===== src/rtl/approx_rc_adder_pipe.sv =====
// approx_rc_adder_pipe: streaming ripple-carry adder whose low APPROX bit
// positions can use an approximate cell (S = A, Cout = B). The carry chain is
// cut into CHUNK-bit segments with one register stage per segment, giving a
// latency of WIDTH/CHUNK cycles under a global valid/ready stall.
// Optional feature macro: APPROX_RC_ERR_STAT_EN builds an exact-sum shadow
// pipeline and saturating error statistics (err_cnt, err_abs_sum).
module approx_rc_adder_pipe #(
  parameter int WIDTH  = 8,
  parameter int APPROX = 4,
  parameter int CHUNK  = 4,
  parameter int STAT_W = 32
) (
  input  logic              clk,
  input  logic              rst_n,
  input  logic              in_valid,
  output logic              in_ready,
  input  logic [WIDTH-1:0]  IN1,
  input  logic [WIDTH-1:0]  IN2,
  input  logic              approx_en,
  output logic              out_valid,
  input  logic              out_ready,
  output logic [WIDTH:0]    Out,
  input  logic              stat_clr,
  output logic [STAT_W-1:0] err_cnt,
  output logic [STAT_W-1:0] err_abs_sum
);

  localparam int L = WIDTH / CHUNK;

  if (WIDTH % CHUNK != 0) begin : g_chk_chunk
    $error("approx_rc_adder_pipe: WIDTH must be a multiple of CHUNK");
  end
  if (APPROX > WIDTH) begin : g_chk_approx
    $error("approx_rc_adder_pipe: APPROX must not exceed WIDTH");
  end

  // One CHUNK-wide ripple segment; base is the absolute position of bit 0.
  function automatic logic [CHUNK:0] add_seg(input logic [CHUNK-1:0] a,
                                             input logic [CHUNK-1:0] b,
                                             input logic cin,
                                             input logic ae,
                                             input int base);
    logic             c;
    logic [CHUNK-1:0] s;
    c = cin;
    s = '0;
    for (int j = 0; j < CHUNK; j++) begin
      if (ae && ((base + j) < APPROX)) begin
        s[j] = a[j];
        c    = b[j];
      end else begin
        s[j] = a[j] ^ b[j] ^ c;
        c    = (a[j] & b[j]) | (a[j] & c) | (b[j] & c);
      end
    end
    return {c, s};
  endfunction

  // Global stall: every stage moves together when the output slot is free.
  logic adv;
  assign adv      = out_ready || !out_valid;
  assign in_ready = adv;

  for (genvar k = 0; k < L; k++) begin : g_stage
    // Operand bits still to be added; the current segment sits at the LSBs.
    localparam int RW = WIDTH - k * CHUNK;

    logic [RW-1:0]    a_d, b_d;
    logic [WIDTH-1:0] s_d, s_next;
    logic             c_d, ae_d, vld_d;
    logic [CHUNK:0]   seg;
    logic [WIDTH-1:0] s_p;
    logic             c_p;
    logic             vld_p;

    if (k == 0) begin : g_src
      assign a_d   = IN1;
      assign b_d   = IN2;
      assign s_d   = '0;
      assign c_d   = 1'b0;
      assign ae_d  = approx_en;
      assign vld_d = in_valid;
    end else begin : g_src
      assign a_d   = g_stage[k-1].g_ops.a_p;
      assign b_d   = g_stage[k-1].g_ops.b_p;
      assign s_d   = g_stage[k-1].s_p;
      assign c_d   = g_stage[k-1].c_p;
      assign ae_d  = g_stage[k-1].g_ops.ae_p;
      assign vld_d = g_stage[k-1].vld_p;
    end

    assign seg = add_seg(a_d[CHUNK-1:0], b_d[CHUNK-1:0], c_d, ae_d, k * CHUNK);

    // Merge this segment's sum bits into the sum bits carried with the beat.
    always_comb begin
      s_next = s_d;
      s_next[k*CHUNK +: CHUNK] = seg[CHUNK-1:0];
    end

    // ---- stage k boundary: valid, partial sum, segment carry-out ----
    always_ff @(posedge clk) begin
      if (!rst_n) begin
        vld_p <= 1'b0;
        if (k == L - 1) begin
          s_p <= '0;
          c_p <= 1'b0;
        end
      end else if (adv) begin
        vld_p <= vld_d;
        s_p   <= s_next;
        c_p   <= seg[CHUNK];
      end
    end

    if (k < L - 1) begin : g_ops
      logic [RW-CHUNK-1:0] a_p, b_p;
      logic                ae_p;
      // Skew registers: upper operand bits and the mode flag ride with the beat.
      always_ff @(posedge clk) begin
        if (adv) begin
          a_p  <= a_d[RW-1:CHUNK];
          b_p  <= b_d[RW-1:CHUNK];
          ae_p <= ae_d;
        end
      end
    end

`ifdef APPROX_RC_ERR_STAT_EN
    logic [WIDTH:0] ex_d, ex_p;
    if (k == 0) begin : g_ex
      assign ex_d = {1'b0, IN1} + {1'b0, IN2};
    end else begin : g_ex
      assign ex_d = g_stage[k-1].ex_p;
    end
    // Exact reference sum travels in lockstep with the approximate result.
    always_ff @(posedge clk) begin
      if (adv) ex_p <= ex_d;
    end
`endif
  end

  assign Out       = {g_stage[L-1].c_p, g_stage[L-1].s_p};
  assign out_valid = g_stage[L-1].vld_p;

`ifdef APPROX_RC_ERR_STAT_EN
  localparam int AW = STAT_W + WIDTH + 2;

  // Clamp a widened accumulator back into STAT_W bits.
  function automatic logic [STAT_W-1:0] sat_acc(input logic [AW-1:0] x);
    if (x > AW'({STAT_W{1'b1}})) return '1;
    return x[STAT_W-1:0];
  endfunction

  logic [WIDTH:0] ex_out, diff;
  logic [AW-1:0]  acc_wide;
  logic           consume;

  assign ex_out   = g_stage[L-1].ex_p;
  assign diff     = (Out > ex_out) ? (Out - ex_out) : (ex_out - Out);
  assign acc_wide = AW'(err_abs_sum) + AW'(diff);
  assign consume  = out_valid && out_ready;

  // Error statistics: updated on consume, saturating, clear has priority.
  always_ff @(posedge clk) begin
    if (!rst_n || stat_clr) begin
      err_cnt     <= '0;
      err_abs_sum <= '0;
    end else if (consume && (diff != '0)) begin
      if (err_cnt != '1) err_cnt <= err_cnt + STAT_W'(1);
      err_abs_sum <= sat_acc(acc_wide);
    end
  end
`else
  logic unused_stat_clr;
  assign unused_stat_clr = stat_clr;
  assign err_cnt         = '0;
  assign err_abs_sum     = '0;
`endif

endmodule


===== config.mk =====
export PLATFORM = asap7
export DESIGN_NAME = approx_rc_adder_pipe
export DESIGN_NICKNAME = d
export VERILOG_FILES = /design/src/rtl/approx_rc_adder_pipe.sv
export SDC_FILE = /design/constraint.sdc
export NUM_CORES = 1
export LEC_CHECK = 0
export ABC_AREA = 1
export BUFFER_PORTS_ARGS = -buffer_cell BUFx4_ASAP7_75t_R
export CORE_UTILIZATION = 46
export CORNER = TC
export DETAILED_ROUTE_END_ITERATION = 7
export PLACE_DENSITY_LB_ADDON = 0.15
export SETUP_SLACK_MARGIN = 2.0
export SYNTH_ARGS = -nofsm -noshare
export SYNTH_HDL_FRONTEND = slang
export SYNTH_SLANG_ARGS = --single-unit

===== constraint.sdc =====
# times in ps, capacitances in fF
create_clock -name clk -period 310 [get_ports clk]
set_input_delay 31 -clock clk [delete_from_list [all_inputs] [get_ports clk]]
set_output_delay 31 -clock clk [all_outputs]
set_load 1 [all_outputs]

===== asap7_excerpts/config.mk =====
# Some lines of asap7/config.mk
# The design's config.mk overrides what is set with ?=.
export DONT_USE_CELLS          = *x1p*_ASAP7* *xp*_ASAP7*
export DONT_USE_CELLS          += SDF* ICG*
export MIN_ROUTING_LAYER       ?= M2
export MIN_CLK_ROUTING_LAYER   ?= M4
export MAX_ROUTING_LAYER       ?= M7

===== asap7_excerpts/tech.lef =====
# Some lines of asap7/lef/asap7_tech_1x_201209.lef
LAYER M2
  TYPE ROUTING ;
  DIRECTION HORIZONTAL ;
  WIDTH 0.018 ;
  PITCH 0.045 0.036 ;
END M2
LAYER M3
  TYPE ROUTING ;
  DIRECTION VERTICAL ;
  PITCH 0.036 ;
  WIDTH 0.018 ;
END M3
LAYER M4
  TYPE ROUTING ;
  DIRECTION HORIZONTAL ;
  PITCH 0.048 ;
  WIDTH 0.024 ;
END M4
LAYER M5
  TYPE ROUTING ;
  DIRECTION VERTICAL ;
  PITCH 0.048 ;
  WIDTH 0.024 ;
END M5
LAYER M6
  TYPE ROUTING ;
  DIRECTION HORIZONTAL ;
  PITCH 0.064 ;
  WIDTH 0.032 ;
END M6
LAYER M7
  TYPE ROUTING ;
  DIRECTION VERTICAL ;
  PITCH 0.064 ;
  WIDTH 0.032 ;
  TYPE ROUTING ;
  DIRECTION VERTICAL ;
END M7
# Some lines of asap7/lef/asap7sc7p5t_28_R_1x_220121a.lef
SITE asap7sc7p5t
  CLASS CORE ;
  SIZE 0.054 BY 0.270 ;
END asap7sc7p5t

===== asap7_excerpts/setRC.tcl =====
# Some lines of asap7/setRC.tcl
# kohm/um and fF/um, for estimates until the routed wires are extracted.
set_layer_rc -layer M2 -resistance 4.62311E-02 -capacitance 1.84542E-01
set_layer_rc -layer M3 -resistance 3.63251E-02 -capacitance 1.53955E-01
set_layer_rc -layer M4 -resistance 2.03083E-02 -capacitance 1.89434E-01
set_layer_rc -layer M5 -resistance 1.93005E-02 -capacitance 1.71593E-01
set_layer_rc -layer M6 -resistance 1.18619E-02 -capacitance 1.76146E-01
set_layer_rc -layer M7 -resistance 1.25311E-02 -capacitance 1.47030E-01
set_wire_rc -signal -resistance 3.23151E-02 -capacitance 1.73323E-01
set_wire_rc -clock -resistance 5.13971E-02 -capacitance 1.44549E-01

===== asap7_excerpts/cells.lib =====
/* Parts of the Liberty data used for synthesis and timing (excerpt, values as in the source). It
   holds, for a selection of cell families, the type with the most instances after synthesis (run
   1). It also covers part of the worst setup path after synthesis (run 1). Some of that path's arcs
   have their delay table, with only the index points near the path's slews and loads. Where several
   tables fit an arc's edges, the slowest sets its delay; tables that set no delay on this path are
   left out. Units and nominal conditions, the same in each file, are given once. Other cells,
   attributes and tables are omitted. */
/* asap7/lib/NLDM/asap7sc7p5t_AO_RVT_TT_nldm_211120.lib.gz */
library (asap7sc7p5t_AO_RVT_TT_nldm_211120) {
  delay_model : table_lookup;
  capacitive_load_unit (1,ff);
  leakage_power_unit : "1pW";
  time_unit : "1ps";
  voltage_unit : "1V";
  nom_temperature : 25;
  nom_voltage : 0.7;
  operating_conditions (PVT_0P7V_25C) {
    process : 1;
    temperature : 25;
    voltage : 0.7;
  }
  lu_table_template (delay_template_7x7_x1) {
    variable_1 : input_net_transition;
    variable_2 : total_output_net_capacitance;
  }
  cell (AO21x1_ASAP7_75t_R) {
    area : 0.08748;
    leakage_power () {
      value : 121.333;
    }
    pin (Y) {
      direction : output;
      function : "(A1 * A2) + (B)";
    }
    pin (A1) {
      direction : input;
      capacitance : 0.556025;
    }
    pin (A2) {
      direction : input;
      capacitance : 0.57002;
    }
    pin (B) {
      direction : input;
      capacitance : 0.570737;
    }
  }
  cell (AOI21x1_ASAP7_75t_R) {
    area : 0.11664;
    pin (Y) {
      direction : output;
      function : "(!A1 * !B) + (!A2 * !B)";
      timing () {
        related_pin : "A1";
        timing_sense : negative_unate;
        timing_type : combinational;
        cell_rise (delay_template_7x7_x1) {
          index_1 ("20, 40, 80");
          index_2 ("0.36, 0.72");
          values ( \
            "11.3523, 13.1862", \
            "14.0244, 16.2676", \
            "17.652, 20.5983" \
          );
        }
      }
    }
    pin (A1) {
      direction : input;
      capacitance : 1.11252;
    }
    pin (A2) {
      direction : input;
      capacitance : 0.963289;
    }
    pin (B) {
      direction : input;
      capacitance : 1.13437;
    }
  }
}
/* asap7/lib/NLDM/asap7sc7p5t_INVBUF_RVT_TT_nldm_220122.lib.gz */
library (asap7sc7p5t_INVBUF_RVT_TT_nldm_211120) {
  lu_table_template (delay_template_7x7_x1) {
    variable_1 : input_net_transition;
    variable_2 : total_output_net_capacitance;
  }
  cell (BUFx2_ASAP7_75t_R) {
    area : 0.0729;
    leakage_power () {
      value : 136.426;
    }
    pin (Y) {
      direction : output;
      function : "A";
    }
    pin (A) {
      direction : input;
      capacitance : 0.534279;
    }
  }
  cell (INVx1_ASAP7_75t_R) {
    area : 0.04374;
    leakage_power () {
      value : 51.1588;
    }
    pin (Y) {
      direction : output;
      function : "!A";
      timing () {
        related_pin : "A";
        timing_sense : negative_unate;
        timing_type : combinational;
        cell_rise (delay_template_7x7_x1) {
          index_1 ("20, 40, 80");
          index_2 ("0.72, 1.44, 2.88, 5.76");
          values ( \
            "11.5932, 15.2686, 21.1646, 32.4575", \
            "15.6899, 20.6986, 28.2361, 39.9619", \
            "21.0838, 28.1233, 38.7407, 54.3196" \
          );
        }
        cell_fall (delay_template_7x7_x1) {
          index_1 ("20, 40");
          index_2 ("1.44, 2.88, 5.76");
          values ( \
            "13.3743, 18.4017, 27.697", \
            "17.8226, 24.5832, 35.049" \
          );
        }
      }
    }
    pin (A) {
      direction : input;
      capacitance : 0.619928;
    }
  }
}
/* asap7/lib/NLDM/asap7sc7p5t_SEQ_RVT_TT_nldm_220123.lib */
library (asap7sc7p5t_SEQ_RVT_TT_nldm_220123) {
  lu_table_template (delay_template_7x7) {
    variable_1 : input_net_transition;
    variable_2 : total_output_net_capacitance;
  }
  cell (DFFHQNx1_ASAP7_75t_R) {
    area : 0.2916;
    leakage_power () {
      value : 229.737;
    }
    pin (QN) {
      direction : output;
      function : "IQN";
      timing () {
        related_pin : "CLK";
        timing_sense : non_unate;
        timing_type : rising_edge;
        cell_fall (delay_template_7x7) {
          index_1 ("5, 10");
          index_2 ("2.88, 5.76, 11.52");
          values ( \
            "58.9449, 71.3712, 92.0028", \
            "60.6831, 73.1098, 93.7363" \
          );
        }
      }
    }
    pin (CLK) {
      direction : input;
      capacitance : 0.474736;
    }
    pin (D) {
      direction : input;
      capacitance : 0.558822;
    }
    ff (IQN,IQNN) {
      clocked_on : "CLK";
      next_state : "!D";
    }
  }
}
/* asap7/lib/NLDM/asap7sc7p5t_SIMPLE_RVT_TT_nldm_211120.lib.gz */
library (asap7sc7p5t_SIMPLE_RVT_TT_nldm_211120) {
  lu_table_template (delay_template_7x7_x1) {
    variable_1 : input_net_transition;
    variable_2 : total_output_net_capacitance;
  }
  cell (FAx1_ASAP7_75t_R) {
    area : 0.20412;
    pin (CON) {
      direction : output;
      function : "(!A * !B) + (!A * !CI) + (!B * !CI)";
      timing () {
        related_pin : "CI";
        timing_sense : negative_unate;
        timing_type : combinational;
        when : "(A * !B)";
        cell_fall (delay_template_7x7_x1) {
          index_1 ("20, 40, 80");
          index_2 ("0.72, 1.44");
          values ( \
            "18.8853, 23.1991", \
            "24.4416, 29.6789", \
            "31.9266, 38.7484" \
          );
        }
      }
      timing () {
        related_pin : "CI";
        timing_sense : negative_unate;
        timing_type : combinational;
        when : "(!A * B)";
        cell_rise (delay_template_7x7_x1) {
          index_1 ("10, 20, 40");
          index_2 ("1.44, 2.88");
          values ( \
            "25.8776, 37.3081", \
            "28.9828, 40.3977", \
            "35.5839, 47.0042" \
          );
        }
      }
    }
    pin (SN) {
      direction : output;
      function : "(A * B * !CI) + (A * !B * CI) + (!A * B * CI) + (!A * !B * !CI)";
      timing () {
        related_pin : "CI";
        timing_sense : non_unate;
        timing_type : combinational;
        cell_fall (delay_template_7x7_x1) {
          index_1 ("20, 40, 80");
          index_2 ("0.72, 1.44");
          values ( \
            "40.9192, 54.6979", \
            "47.3049, 60.9557", \
            "57.1755, 72.532" \
          );
        }
      }
    }
    pin (A) {
      direction : input;
      capacitance : 1.82696;
    }
    pin (B) {
      direction : input;
      capacitance : 1.99671;
    }
    pin (CI) {
      direction : input;
      capacitance : 1.49446;
    }
  }
}

# ---- Cells and area after synthesis (run 1), for the excerpt's cell types
# lib_cell count area_um2
set synth_cells_by_type {}
lappend synth_cells_by_type {BUFx2 65 4.738}
lappend synth_cells_by_type {DFFHQNx1 24 6.998}
lappend synth_cells_by_type {INVx1 20 0.875}
lappend synth_cells_by_type {AO21x1 18 1.575}
lappend synth_cells_by_type {FAx1 5 1.021}
lappend synth_cells_by_type {AOI21x1 5 0.583}
lappend synth_cells_by_type {{types not in the excerpt (20)} 56 6.211}
lappend synth_cells_by_type {{all cells} 193 22.001}

# ---- Cell delays on the worst setup path before layout (run 1)
# OpenSTA, ideal clock, no wires.
dict set report synth_launch {
  kind {register -> register}
  launch_clock_arrival_ps 0.0
}
# lib_cell pins edges input_transition_ps output_load_fF cell_delay_ps
set synth_arcs {}
lappend synth_arcs {DFFHQNx1 CLK->QN rise->fall 0.0 3.00 57.7}
lappend synth_arcs {FAx1 B->CON fall->rise 35.7 0.62 29.2}
lappend synth_arcs {INVx1 A->Y rise->fall 37.4 1.49 17.5}
lappend synth_arcs {FAx1 CI->CON fall->rise 19.1 1.49 29.1}
lappend synth_arcs {FAx1 CI->CON rise->fall 48.8 0.62 25.3}
lappend synth_arcs {INVx1 A->Y fall->rise 30.0 1.49 18.2}
lappend synth_arcs {FAx1 CI->SN rise->fall 21.0 1.11 48.8}
lappend synth_arcs {AOI21x1 A1->Y fall->rise 33.7 0.56 14.4}
dict set report synth_capture {
  arrival_ps 240.2
  required_ps 289.1
  setup_slack_ps 48.9
}

==> run_results.csv, run 1 <==
group,metric,value,unit
routing,first_iter_violations,1,
worst_setup_path,cp-start-kind,"flop",
worst_setup_path,worstSetupEndpointType,"output pin",
worst_setup_path,timing.rr.end,"g_stage[1].s_p[7]",
worst_setup_path,reg2regPathDepth,7,
placed_design,placedCellCount,268,
placed_design,place_congestion,0.495,
routing,drc,0,
timing,period_needed,273,ps
clocking,cts.repair.resized,0,
clocking,cts_buffers,3,
hold_path,whs_path_depth,2,
worst_setup_path,crit_type,"flop to output pin",
timing,grt_setup_unrepaired,"false",
power_and_ir_drop,p_total,0.000221,W
routing,detail_route.wl_per_cell,1.17,um
finish,syn_to_final_growth,12.5,%
floorplan,boundaryPins,97,
grt,grt_usage,5.12,%
finish,nNetsFinal,254,
routing,routed-via-count,1292,
worst_setup_path,cp.required,279,ps
timing,whs,2.44,ps
clocking,worstSkewPairLatency,49,ps
routing,routed_wl,322,um
synthesis,synth.distinct_cells,26,
clocking,cts_setup_buffers,0,
finish,multi_input_area,8.47,um2
clocking,cts_sinks,24,
timing,finalSetupViolCount,0,
grt,overflow,0,
timing,fin_crit_sh,88.0,%
hold_path,hp-class,"input pin to flop",
finish,fin_area,24.7,um2
grt,grt_pass1_vias,1291,
timing,finClkSkew,4.83,ps
floorplan,die_width,8.92,um
finish,n_antenna_cell,0,
clocking,htree_levels,1,
floorplan,initial_core_util,47.5,%
synthesis,syn_area,22.0,um2
placed_design,place_area,24.1,um2
routing,ant_nets,0,
grt,grt_max_degree,26,
synthesis,syn_area_per_cell,0.114,um2
routing,drt_pass1_iterations,2,
run_status,status,"complete, no violations",
placed_design,dpl.hpwl,281,um
grt,grt_pass1_wl,526,um
worst_setup_path,startpoint,"out_valid",
worst_setup_path,crit_end,"in_ready",
routing,highest_layer,"M5",
routing,viasPerCell,4.68,
clocking,root_buffer,"BUFx2",
routing,route.m4.wl,50,um
timing,hold_violations,0,
timing,worst_pin_slew,72.0,ps
synthesis,ys_ff_latch,24,
floorplan,dieArea,79.5,um2
floorplan,die_h,8.92,um
floorplan,num_rows,25,
synthesis,synthCells,193,
power_and_ir_drop,power_leakage,17.9,nW
finish,fin_cells,276,
synthesis,yosysWarnings,1,
timing,setup_tns,0,ps
finish,drive_above_1_share,32.7,%
routing,wl_m3,121,um
clocking,cts_tree,"done",
clocking,clk_pin_slew_worst_paths,41,ps
clocking,clk_path_buf_depth,2,
routing,wl_m2,113,um
timing,slew_viol_final,0,
worst_setup_path,cp_max_fo,25,
floorplan,core_area,46.3,um2
synthesis,ys_seq_area_share,31.8,%
worst_setup_path,r2r_slack,39,ps
run,cap_violations,0,
worst_setup_path,r2r_start,"g_stage[0].g_ops.a_p[0]",
finish,register_area,7.00,um2
timing,fmaxAchievable,3.67,GHz
clocking,ctsHoldBuffers,0,
hold_path,hp-start,"IN1[7]",
placed_design,portBuffers,31,
finish,fillers,290,
finish,final_cell_mix,"TIELOx1 (64), BUFx4 (31), DFFHQNx1 (24)",
worst_setup_path,cp.arrival,242,ps
finish,final_common_cell,"TIELOx1",
timing,relSlewSlack,77.5,%
power_and_ir_drop,power_density,8940,nW/um2
power_and_ir_drop,irDropWorstVdd,0.00187,V
synth_stat cells:
cell type   n  area (um2)
INVx4       2       0.175
INVx2       1      0.0583
DFFHQNx1   24        7.00
NAND3x2     1       0.292
FAx1        5        1.02
NOR2x1      7       0.612
AND2x4      1       0.146
BUFx6f      3       0.437
AOI21x1     5       0.583
AO21x1     18        1.57
NAND2x1     1      0.0875
INVx1      20       0.875
XOR2x2      2       0.321
TIELOx1     1      0.0437
INVx6       1       0.117
OA21x2     17        1.74
AND2x2      5       0.437
AO21x2      1       0.102
AOI211x1    1       0.175
NOR2x2      2       0.292
BUFx2      65        4.74
BUFx3       1      0.0875
XNOR2x2     1       0.160
OAI21x1     6       0.700
AND3x1      1      0.0875
NAND2x2     1       0.146
critical path: stages (launching register included):
cell,delay [ps]
DFFHQNx1,67
NOR2x2,42
INVx4,40
BUFx4,42
worst min path at each step:
stage	end	slack [ps]
after floorplan	g_stage[0].g_ops.a_p[2]	39
after detailed placement	g_stage[1].s_p[2]	53
after global placement	g_stage[1].s_p[2]	52
after CTS	g_stage[0].g_ops.a_p[2]	1
after global routing	g_stage[0].g_ops.a_p[3]	0.1
final	g_stage[0].g_ops.a_p[3]	2
report_power, final:
part | leakage [nW] | internal [W] | switching (W)
combinational | 12.0 | 0.0000357 | 0.0000327
clock | 0.341 | 0.0000159 | 0.0000272
sequential | 5.49 | 0.000104 | 0.00000530
total | 17.9 | 0.000156 | 0.0000653
final cells by class:
cell class / instances / share of cell area (%)
tie: 64 / 11.3
timing repair buffer: 35 / 14.0
inverter: 24 / 4.95
multi-input combinational: 75 / 34.2
sequential: 24 / 28.3
tap: 50 / 5.89
clock buffer: 4 / 1.36
through the flow:
step	setup WS, ps	util (%)
2_1_floorplan	48.9	-
3_3_place_gp	40.0	52.1
3_5_place_dp	38.8	52.1
4_1_cts	33.5	52.8
5_1_grt	22.7	53.4
6_report	37.2	53.4
cells by family after synthesis:
kind of cell | share of synthesized area [%]
buffers and inverters | 29.5
AOI/OAI and AO/OA | 22.1
DFF | 31.8
and+or+nand+nor | 9.54
adders and majority gates | 4.64
xor gates and xnor gates | 2.19
other | 0.199
registers in the layout (all words and copies together), names as in the netlist:
| register | flops |
|---|---|
| g_stage.s_p | 12 |
| g_stage.g_ops.b_p | 4 |
| g_stage.vld_p | 1 |
| g_stage.g_ops.a_p | 4 |
| g_stage.c_p | 2 |
| out_valid | 1 |
per-layer routing:
metal	vias to the layer above	global-route usage [%]
M7	-	0
M6	0	0
M5	0	3.90
M4	51	3.46
M3	107	8.28
M2	608	10.0
M1	526	-
Note: power is estimated with default switching activity, not from simulation.
==> run 2, diff against run 1 <==
--- a/config.mk
+++ b/config.mk
@@ -5,11 +5,12 @@
 export SDC_FILE = /design/constraint.sdc
 export NUM_CORES = 1
 export LEC_CHECK = 0
-export ABC_AREA = 1
+export ABC_AREA = 0
 export BUFFER_PORTS_ARGS = -buffer_cell BUFx4_ASAP7_75t_R
-export CORE_UTILIZATION = 46
+export CORE_UTILIZATION = 45
 export CORNER = TC
 export DETAILED_ROUTE_END_ITERATION = 7
+export HOLD_SLACK_MARGIN = 5.0
 export PLACE_DENSITY_LB_ADDON = 0.15
 export SETUP_SLACK_MARGIN = 2.0
 export SYNTH_ARGS = -nofsm -noshare
==> run_results.csv, run 2 <==
group,metric,value,unit
run_status,status,"complete, no violations",
worst_setup_path,cp.arrival,336,ps
clocking,cts_buffers,3,
finish,nNetsFinal,257,
placed_design,place_congestion,0.503,
timing,fmaxAchievable,3.34,GHz
power_and_ir_drop,irDropWorstVdd,0.00214,V
floorplan,boundaryPins,97,
timing,relSlewSlack,75.1,%
power_and_ir_drop,clockPowerShare,16.3,%
power_and_ir_drop,power_density,8830,nW/um2
synthesis,synth_compound_gate_area_share,15.7,%
clocking,root_buffer,"BUFx2",
finish,syn_to_final_growth,14.9,%
finish,fin_area,24.5,um2
worst_setup_path,r2r_start,"g_stage[0].c_p",
placed_design,place_ws,11.0,ps
clocking,cts_tree,"done",
floorplan,initial_core_util,46.4,%
routing,viasPerCell,4.73,
power_and_ir_drop,power_leakage,17.4,nW
clocking,cts.repair.resized,0,
synthesis,synth_top_area_share,32.9,%
clocking,worstSkewPairLatency,48,ps
floorplan,die_h,8.88,um
floorplan,core_area,45.9,um2
power_and_ir_drop,p_sw,0.0000621,W
finish,reg_top3,"g_stage.s_p x12, g_stage.g_ops.a_p x4, g_stage.g_ops.b_p x4",
timing,worst_pin_slew,79.7,ps
finish,drive_above_1_share,34.6,%
routing,detail_route.wl_per_cell,1.22,um
worst_setup_path,crit_top_cell,"FAx1",
synthesis,async_reset_ff_share,0,%
routing,drt_pass1_iterations,2,
synthesis,synth.distinct_cells,27,
routing,routed-via-count,1314,
worst_setup_path,cp.required,347,ps
grt,grt_usage,5.59,%
synthesis,ys_ff_latch,24,
synthesis,synth_xor_area_share,2.26,%
synthesis,synthTopCellsByCount,"BUFx2 (69), DFFHQNx1 (24), INVx1 (19)",
timing,fin_crit_sh,96.6,%
finish,final_cell_mix,"TIELOx1 (64), BUFx4 (31), DFFHQNx1 (24)",
worst_setup_path,timing.rr.end,"g_stage[1].s_p[7]",
timing,period_needed,299,ps
finish,final_common_cell,"TIELOx1",
synthesis,syn_area,21.3,um2
grt,grt_pass1_vias,1416,
worst_setup_path,r2r_slack,11,ps
routing,drc,0,
power_and_ir_drop,p_int,0.000154,W
floorplan,dieArea,78.9,um2
finish,regMostFlops,"g_stage.s_p",
worst_setup_path,reg2regPathDepth,8,
clocking,clk_path_buf_depth,2,
worst_setup_path,cp_max_fo,2,
hold_path,hold_path_end,"out_valid",
power_and_ir_drop,p_sw_share,28.7,%
power_and_ir_drop,power_frac_comb,32.4,%
run,cap_violations,0,
placed_design,placedCellCount,266,
grt,overflow,0,
floorplan,num_rows,25,
hold_path,hp-class,"input pin to flop",
worst_setup_path,slowest_stage,"DFFHQNx1",
routing,first_iter_violations,28,
finish,largest_reg_flops,12,
synthesis,yosys.area.top_type,"DFFHQNx1",
synthesis,yosysWarnings,1,
timing,whs,15.4,ps
synthesis,synth-simple-area-share,15.3,%
timing,finalSetupViolCount,0,
worst_setup_path,path_cells,"FAx1, INVx1, FAx1, FAx1, INVx1, FAx1, NAND2x1, OA211x2",
clocking,htree_levels,1,
routing,routed_wl,339,um
synthesis,syn_area_per_cell,0.112,um2
synthesis,synth_area_leaders,"DFFHQNx1 (33%), BUFx2 (24%), OA211x2 (6.6%), NAND2x1 (5.7%), FAx1 (4.8%)",
placed_design,place_area,23.6,um2
worst_setup_path,crit_type,"flop to flop",
placed_design,portBuffers,31,
synthesis,ys_seq_area_share,32.9,%
synthesis,synth_fa_ha_area_share,4.79,%
timing,grt_setup_unrepaired,"true",
synthesis,synthCells,191,
worst_setup_path,worstSetupEndpointType,"flop",
worst_setup_path,cp-start-kind,"flop",
timing,slew_viol_final,0,
worst_setup_path,slowest_delay,68,ps
grt,grt_pass1_wl,575,um
timing,finClkSkew,4.84,ps
routing,ant_nets,0,
synthesis,synth.most_common_cell,"BUFx2",
synthesis,synthFlopType,"DFFHQNx1",
power_and_ir_drop,p_seq_share,51.3,%
floorplan,die_width,8.88,um
hold_path,hp-start,"rst_n",
timing,hold_violations,0,
finish,n_antenna_cell,0,
synthesis,synth_comb_area_leader,"buffers and inverters",
finish,fin_cells,278,
clocking,cts_sinks,24,
placed_design,dpl.hpwl,287,um
clocking,clk_pin_slew_worst_paths,36,ps
timing,worst_slack,10.7,ps
hold_path,whs_path_depth,2,
grt,grt_max_degree,31,
## run 2: worst max path at each step
stage	start	end	slack [ps]	depth (start not counted)
2_1_floorplan	g_stage[0].g_ops.a_p[0]	g_stage[1].s_p[7]	23	8
3_3_place_gp	g_stage[0].g_ops.a_p[0]	g_stage[1].s_p[7]	13	8
3_5_place_dp	g_stage[0].g_ops.a_p[0]	g_stage[1].s_p[7]	11	8
4_1_cts	g_stage[0].c_p	g_stage[1].s_p[7]	8	8
5_1_grt	g_stage[0].c_p	g_stage[1].s_p[7]	-8	8
6_report	g_stage[0].c_p	g_stage[1].s_p[7]	11	8
## run 2: cells by family after synthesis
kind of cell | Yosys count
DFF | 24
AOI/OAI and AO/OA | 32
and+or+nand+nor | 35
xor gates and xnor gates | 3
adders and majority gates | 5
other | 1
buffers and inverters | 91
## run 2: metal layers
| metal | wire, um | track usage, % | up-vias | part of all wire [%] |
|---|---|---|---|---|
| M2 | 118 | 11.0 | 628 | 35 |
| M3 | 140 | 9.92 | 104 | 41 |
| M1 | - | - | 537 | - |
| M6 | 0 | 0 | 0 | 0 |
| M4 | 50 | 3.54 | 45 | 15 |
| M5 | 30 | 3.21 | 0 | 8.8 |
| M7 | 0 | 0 | - | 0 |
## run 2: area by class of cell
| class | count | area, um2 |
|---|---|---|
| Inverter | 21 | 0.977 |
| Tap cell | 50 | 1.46 |
| Fill cell | 267 | 21.4 |
| Multi-Input combinational cell | 75 | 8.11 |
| Sequential cell | 24 | 7.00 |
| Clock buffer | 3 | 0.219 |
| Tie cell | 64 | 2.80 |
| Timing Repair Buffer | 41 | 3.92 |
## run 2: repair_timing
item	CTS	global route
setup buffers	0	1
endpoints found under the hold margin	5	3
endpoints found under the setup margin	0	1
hold buffers	5	3
## run 2: worst max-delay path: cells and delay by family (launching register included)
family,cells,cell delay (ps)
flops,1,68
buf+inv,2,39
compound gates,1,28
simple gates,1,16
fa+ha+maj,4,137
## run 2: power groups by stage
stage	Clock, W	Sequential, W	Combinational (W)
final	0.0000353	0.000111	0.0000699
after global routing	0.0000387	0.000111	0.0000749
after CTS	0.0000364	0.000111	0.0000684
after detailed placement	0	0.000115	0.0000672
after global placement	0	0.000115	0.0000665
after floorplan	0	0.000114	0.0000614
## run 2: per-stage QoR
stage / utilization (%) / TNS (ps) / total power [W]
floorplan: - / 0 / 0.000176
global placement: 51.4 / 0 / 0.000181
detailed placement: 51.4 / 0 / 0.000182
CTS: 52.6 / 0 / 0.000216
global route: 53.3 / -7.60 / 0.000225
finish: 53.3 / 0 / 0.000216
==> run 3, diff against run 2 <==
--- a/config.mk
+++ b/config.mk
@@ -7,7 +7,8 @@
 export LEC_CHECK = 0
 export ABC_AREA = 0
 export BUFFER_PORTS_ARGS = -buffer_cell BUFx4_ASAP7_75t_R
-export CORE_UTILIZATION = 45
+export CORE_MARGIN = 1.2
+export CORE_UTILIZATION = 41
 export CORNER = TC
 export DETAILED_ROUTE_END_ITERATION = 7
 export HOLD_SLACK_MARGIN = 5.0
==> run_results.csv, run 3 (synthesized netlist as in run 2, its figures left out) <==
group,metric,value,unit
routing,routed_wl,350,um
worst_setup_path,cp.required,348,ps
worst_setup_path,r2r_slack,12,ps
worst_setup_path,reg2regPathDepth,8,
clocking,clk_pin_slew_worst_paths,40,ps
routing,viasPerCell,4.69,
finish,multi_input_area,8.11,um2
floorplan,num_rows,26,
power_and_ir_drop,power_leakage,17.5,nW
timing,hold_violations,0,
worst_setup_path,slowest_stage,"DFFHQNx1",
worst_setup_path,cp_max_fo,2,
power_and_ir_drop,p_sw_share,28.6,%
clocking,htree_levels,1,
worst_setup_path,crit_top_cell,"FAx1",
finish,largest_reg_flops,12,
floorplan,die_width,9.61,um
placed_design,dpl.hpwl,299,um
grt,grt_pass1_vias,1267,
finish,fillers,315,
power_and_ir_drop,p_sw,0.0000637,W
clocking,cts_sinks,24,
placed_design,portBuffers,31,
worst_setup_path,crit_end,"g_stage[1].s_p[7]",
worst_setup_path,cp.arrival,336,ps
worst_setup_path,worstSetupEndpointType,"flop",
floorplan,dieArea,92.3,um2
placed_design,placedCellCount,268,
worst_setup_path,slowest_delay,70,ps
routing,drc,0,
finish,reg_top3,"g_stage.s_p x12, g_stage.g_ops.a_p x4, g_stage.g_ops.b_p x4",
floorplan,die_h,9.61,um
timing,grt_setup_unrepaired,"true",
run_status,status,"complete, no violations",
placed_design,place_congestion,0.483,
clocking,worstSkewPairLatency,48,ps
routing,routed-via-count,1312,
finish,regMostFlops,"g_stage.s_p",
power_and_ir_drop,irDropWorstVdd,0.00192,V
clocking,root_buffer,"BUFx2",
clocking,cts_setup_buffers,0,
power_and_ir_drop,power_density,9070,nW/um2
finish,register_area,7.00,um2
power_and_ir_drop,p_seq_share,49.7,%
clocking,clk_path_buf_depth,2,
finish,fin_cells,280,
power_and_ir_drop,power_frac_comb,31.1,%
timing,fmaxAchievable,3.35,GHz
power_and_ir_drop,p_total,0.000223,W
finish,syn_to_final_growth,15.5,%
finish,drive_above_1_share,34.6,%
grt,overflow,0,
worst_setup_path,r2r_start,"g_stage[0].g_ops.a_p[0]",
floorplan,core_area,50.0,um2
power_and_ir_drop,p_int,0.000159,W
finish,final_cell_mix,"TIELOx1 (64), BUFx4 (31), DFFHQNx1 (24)",
finish,final_common_cell,"TIELOx1",
clocking,cts_tree,"done",
timing,slew_viol_final,0,
finish,nNetsFinal,256,
run,cap_violations,0,
routing,detail_route.wl_per_cell,1.25,um
clocking,cts_buffers,3,
routing,ant_nets,0,
routing,first_iter_violations,31,
grt,grt_pass1_wl,507,um
worst_setup_path,path_cells,"FAx1, INVx1, FAx1, FAx1, INVx1, FAx1, NAND2x1, OA211x2",
worst_setup_path,startpoint,"g_stage[0].g_ops.a_p[0]",
grt,grt_usage,4.28,%
grt,grt_max_degree,27,
timing,finalSetupViolCount,0,
timing,finClkSkew,4.02,ps
power_and_ir_drop,clockPowerShare,19.3,%
timing,relSlewSlack,83.0,%
routing,drt_pass1_iterations,2,
timing,period_needed,298,ps
floorplan,boundaryPins,97,
worst_setup_path,cp-start-kind,"flop",
timing,fin_crit_sh,96.2,%
floorplan,initial_core_util,42.6,%
timing,worst_pin_slew,54.4,ps
finish,n_antenna_cell,0,
worst_setup_path,timing.rr.end,"g_stage[1].s_p[7]",
hold_path,hp-class,"input pin to flop",
worst_setup_path,crit_type,"flop to flop",
run 3: area by class of cell:
class,count,area share (%)
Inverter,21,3.97
Clock buffer,4,1.36
Timing Repair Buffer,40,15.7
Tie cell,64,11.4
Sequential cell,24,28.5
Tap cell,52,6.16
Multi-Input combinational cell,75,33.0
run 3: metrics by stage:
stage	setup WS [ps]	hold WS, ps	cell area (um2)	setup TNS (ps)	util [%]
after floorplan	22.7	39.2	24.1	0	-
after global placement	10.9	55.6	23.6	0	47.3
after detailed placement	10.7	57.0	23.6	0	47.3
after CTS	7.49	10.4	24.6	0	49.1
after global routing	-1.15	7.89	24.6	-1.15	49.2
final	11.7	11.8	24.6	0	49.2
run 3: critical path, delay by kind of cell, from the launching register on:
| kind | cells | cell delay [ps] |
|---|---|---|
| compound gates | 1 | 28 |
| simple gates | 1 | 18 |
| fa+ha+maj | 4 | 134 |
| flops | 1 | 70 |
| buf+inv | 2 | 37 |
run 3: power groups by stage:
stage	clock [W]	combinational, W	sequential (W)
after floorplan	0	0.0000614	0.000114
after global placement	0	0.0000671	0.000115
after detailed placement	0	0.0000673	0.000115
after CTS	0.0000443	0.0000691	0.000111
after global routing	0.0000465	0.0000737	0.000111
final	0.0000430	0.0000692	0.000111
run 3: metal layers:
layer  global-route usage (%)  routed length (um)  vias up
M5                       4.30                  51        0
M6                          0                   0        0
M4                       3.58                  68       47
M7                          0                   0        -
M1                          -                   -      536
M2                       7.68                 116      612
M3                       6.21                 113      117
run 3: timing repair:
item                                   4_1_cts  5_1_grt
endpoints found under the hold margin        8        0
resized for setup                            0        1
setup endpoints to repair                    0        2
hold buffers                                 8        0
run 3: how the worst min path moves through the flow:
stage	startpoint	to	slack [ps]	cells after the start
global route	rst_n	out_valid	8	2
global placement	g_stage[0].s_p[3]	g_stage[0].s_p[3]	56	1
floorplan	IN1[6]	g_stage[0].g_ops.a_p[2]	39	1
finish	rst_n	out_valid	12	2
CTS	rst_n	out_valid	10	2
detailed placement	g_stage[0].s_p[3]	g_stage[0].s_p[3]	57	1
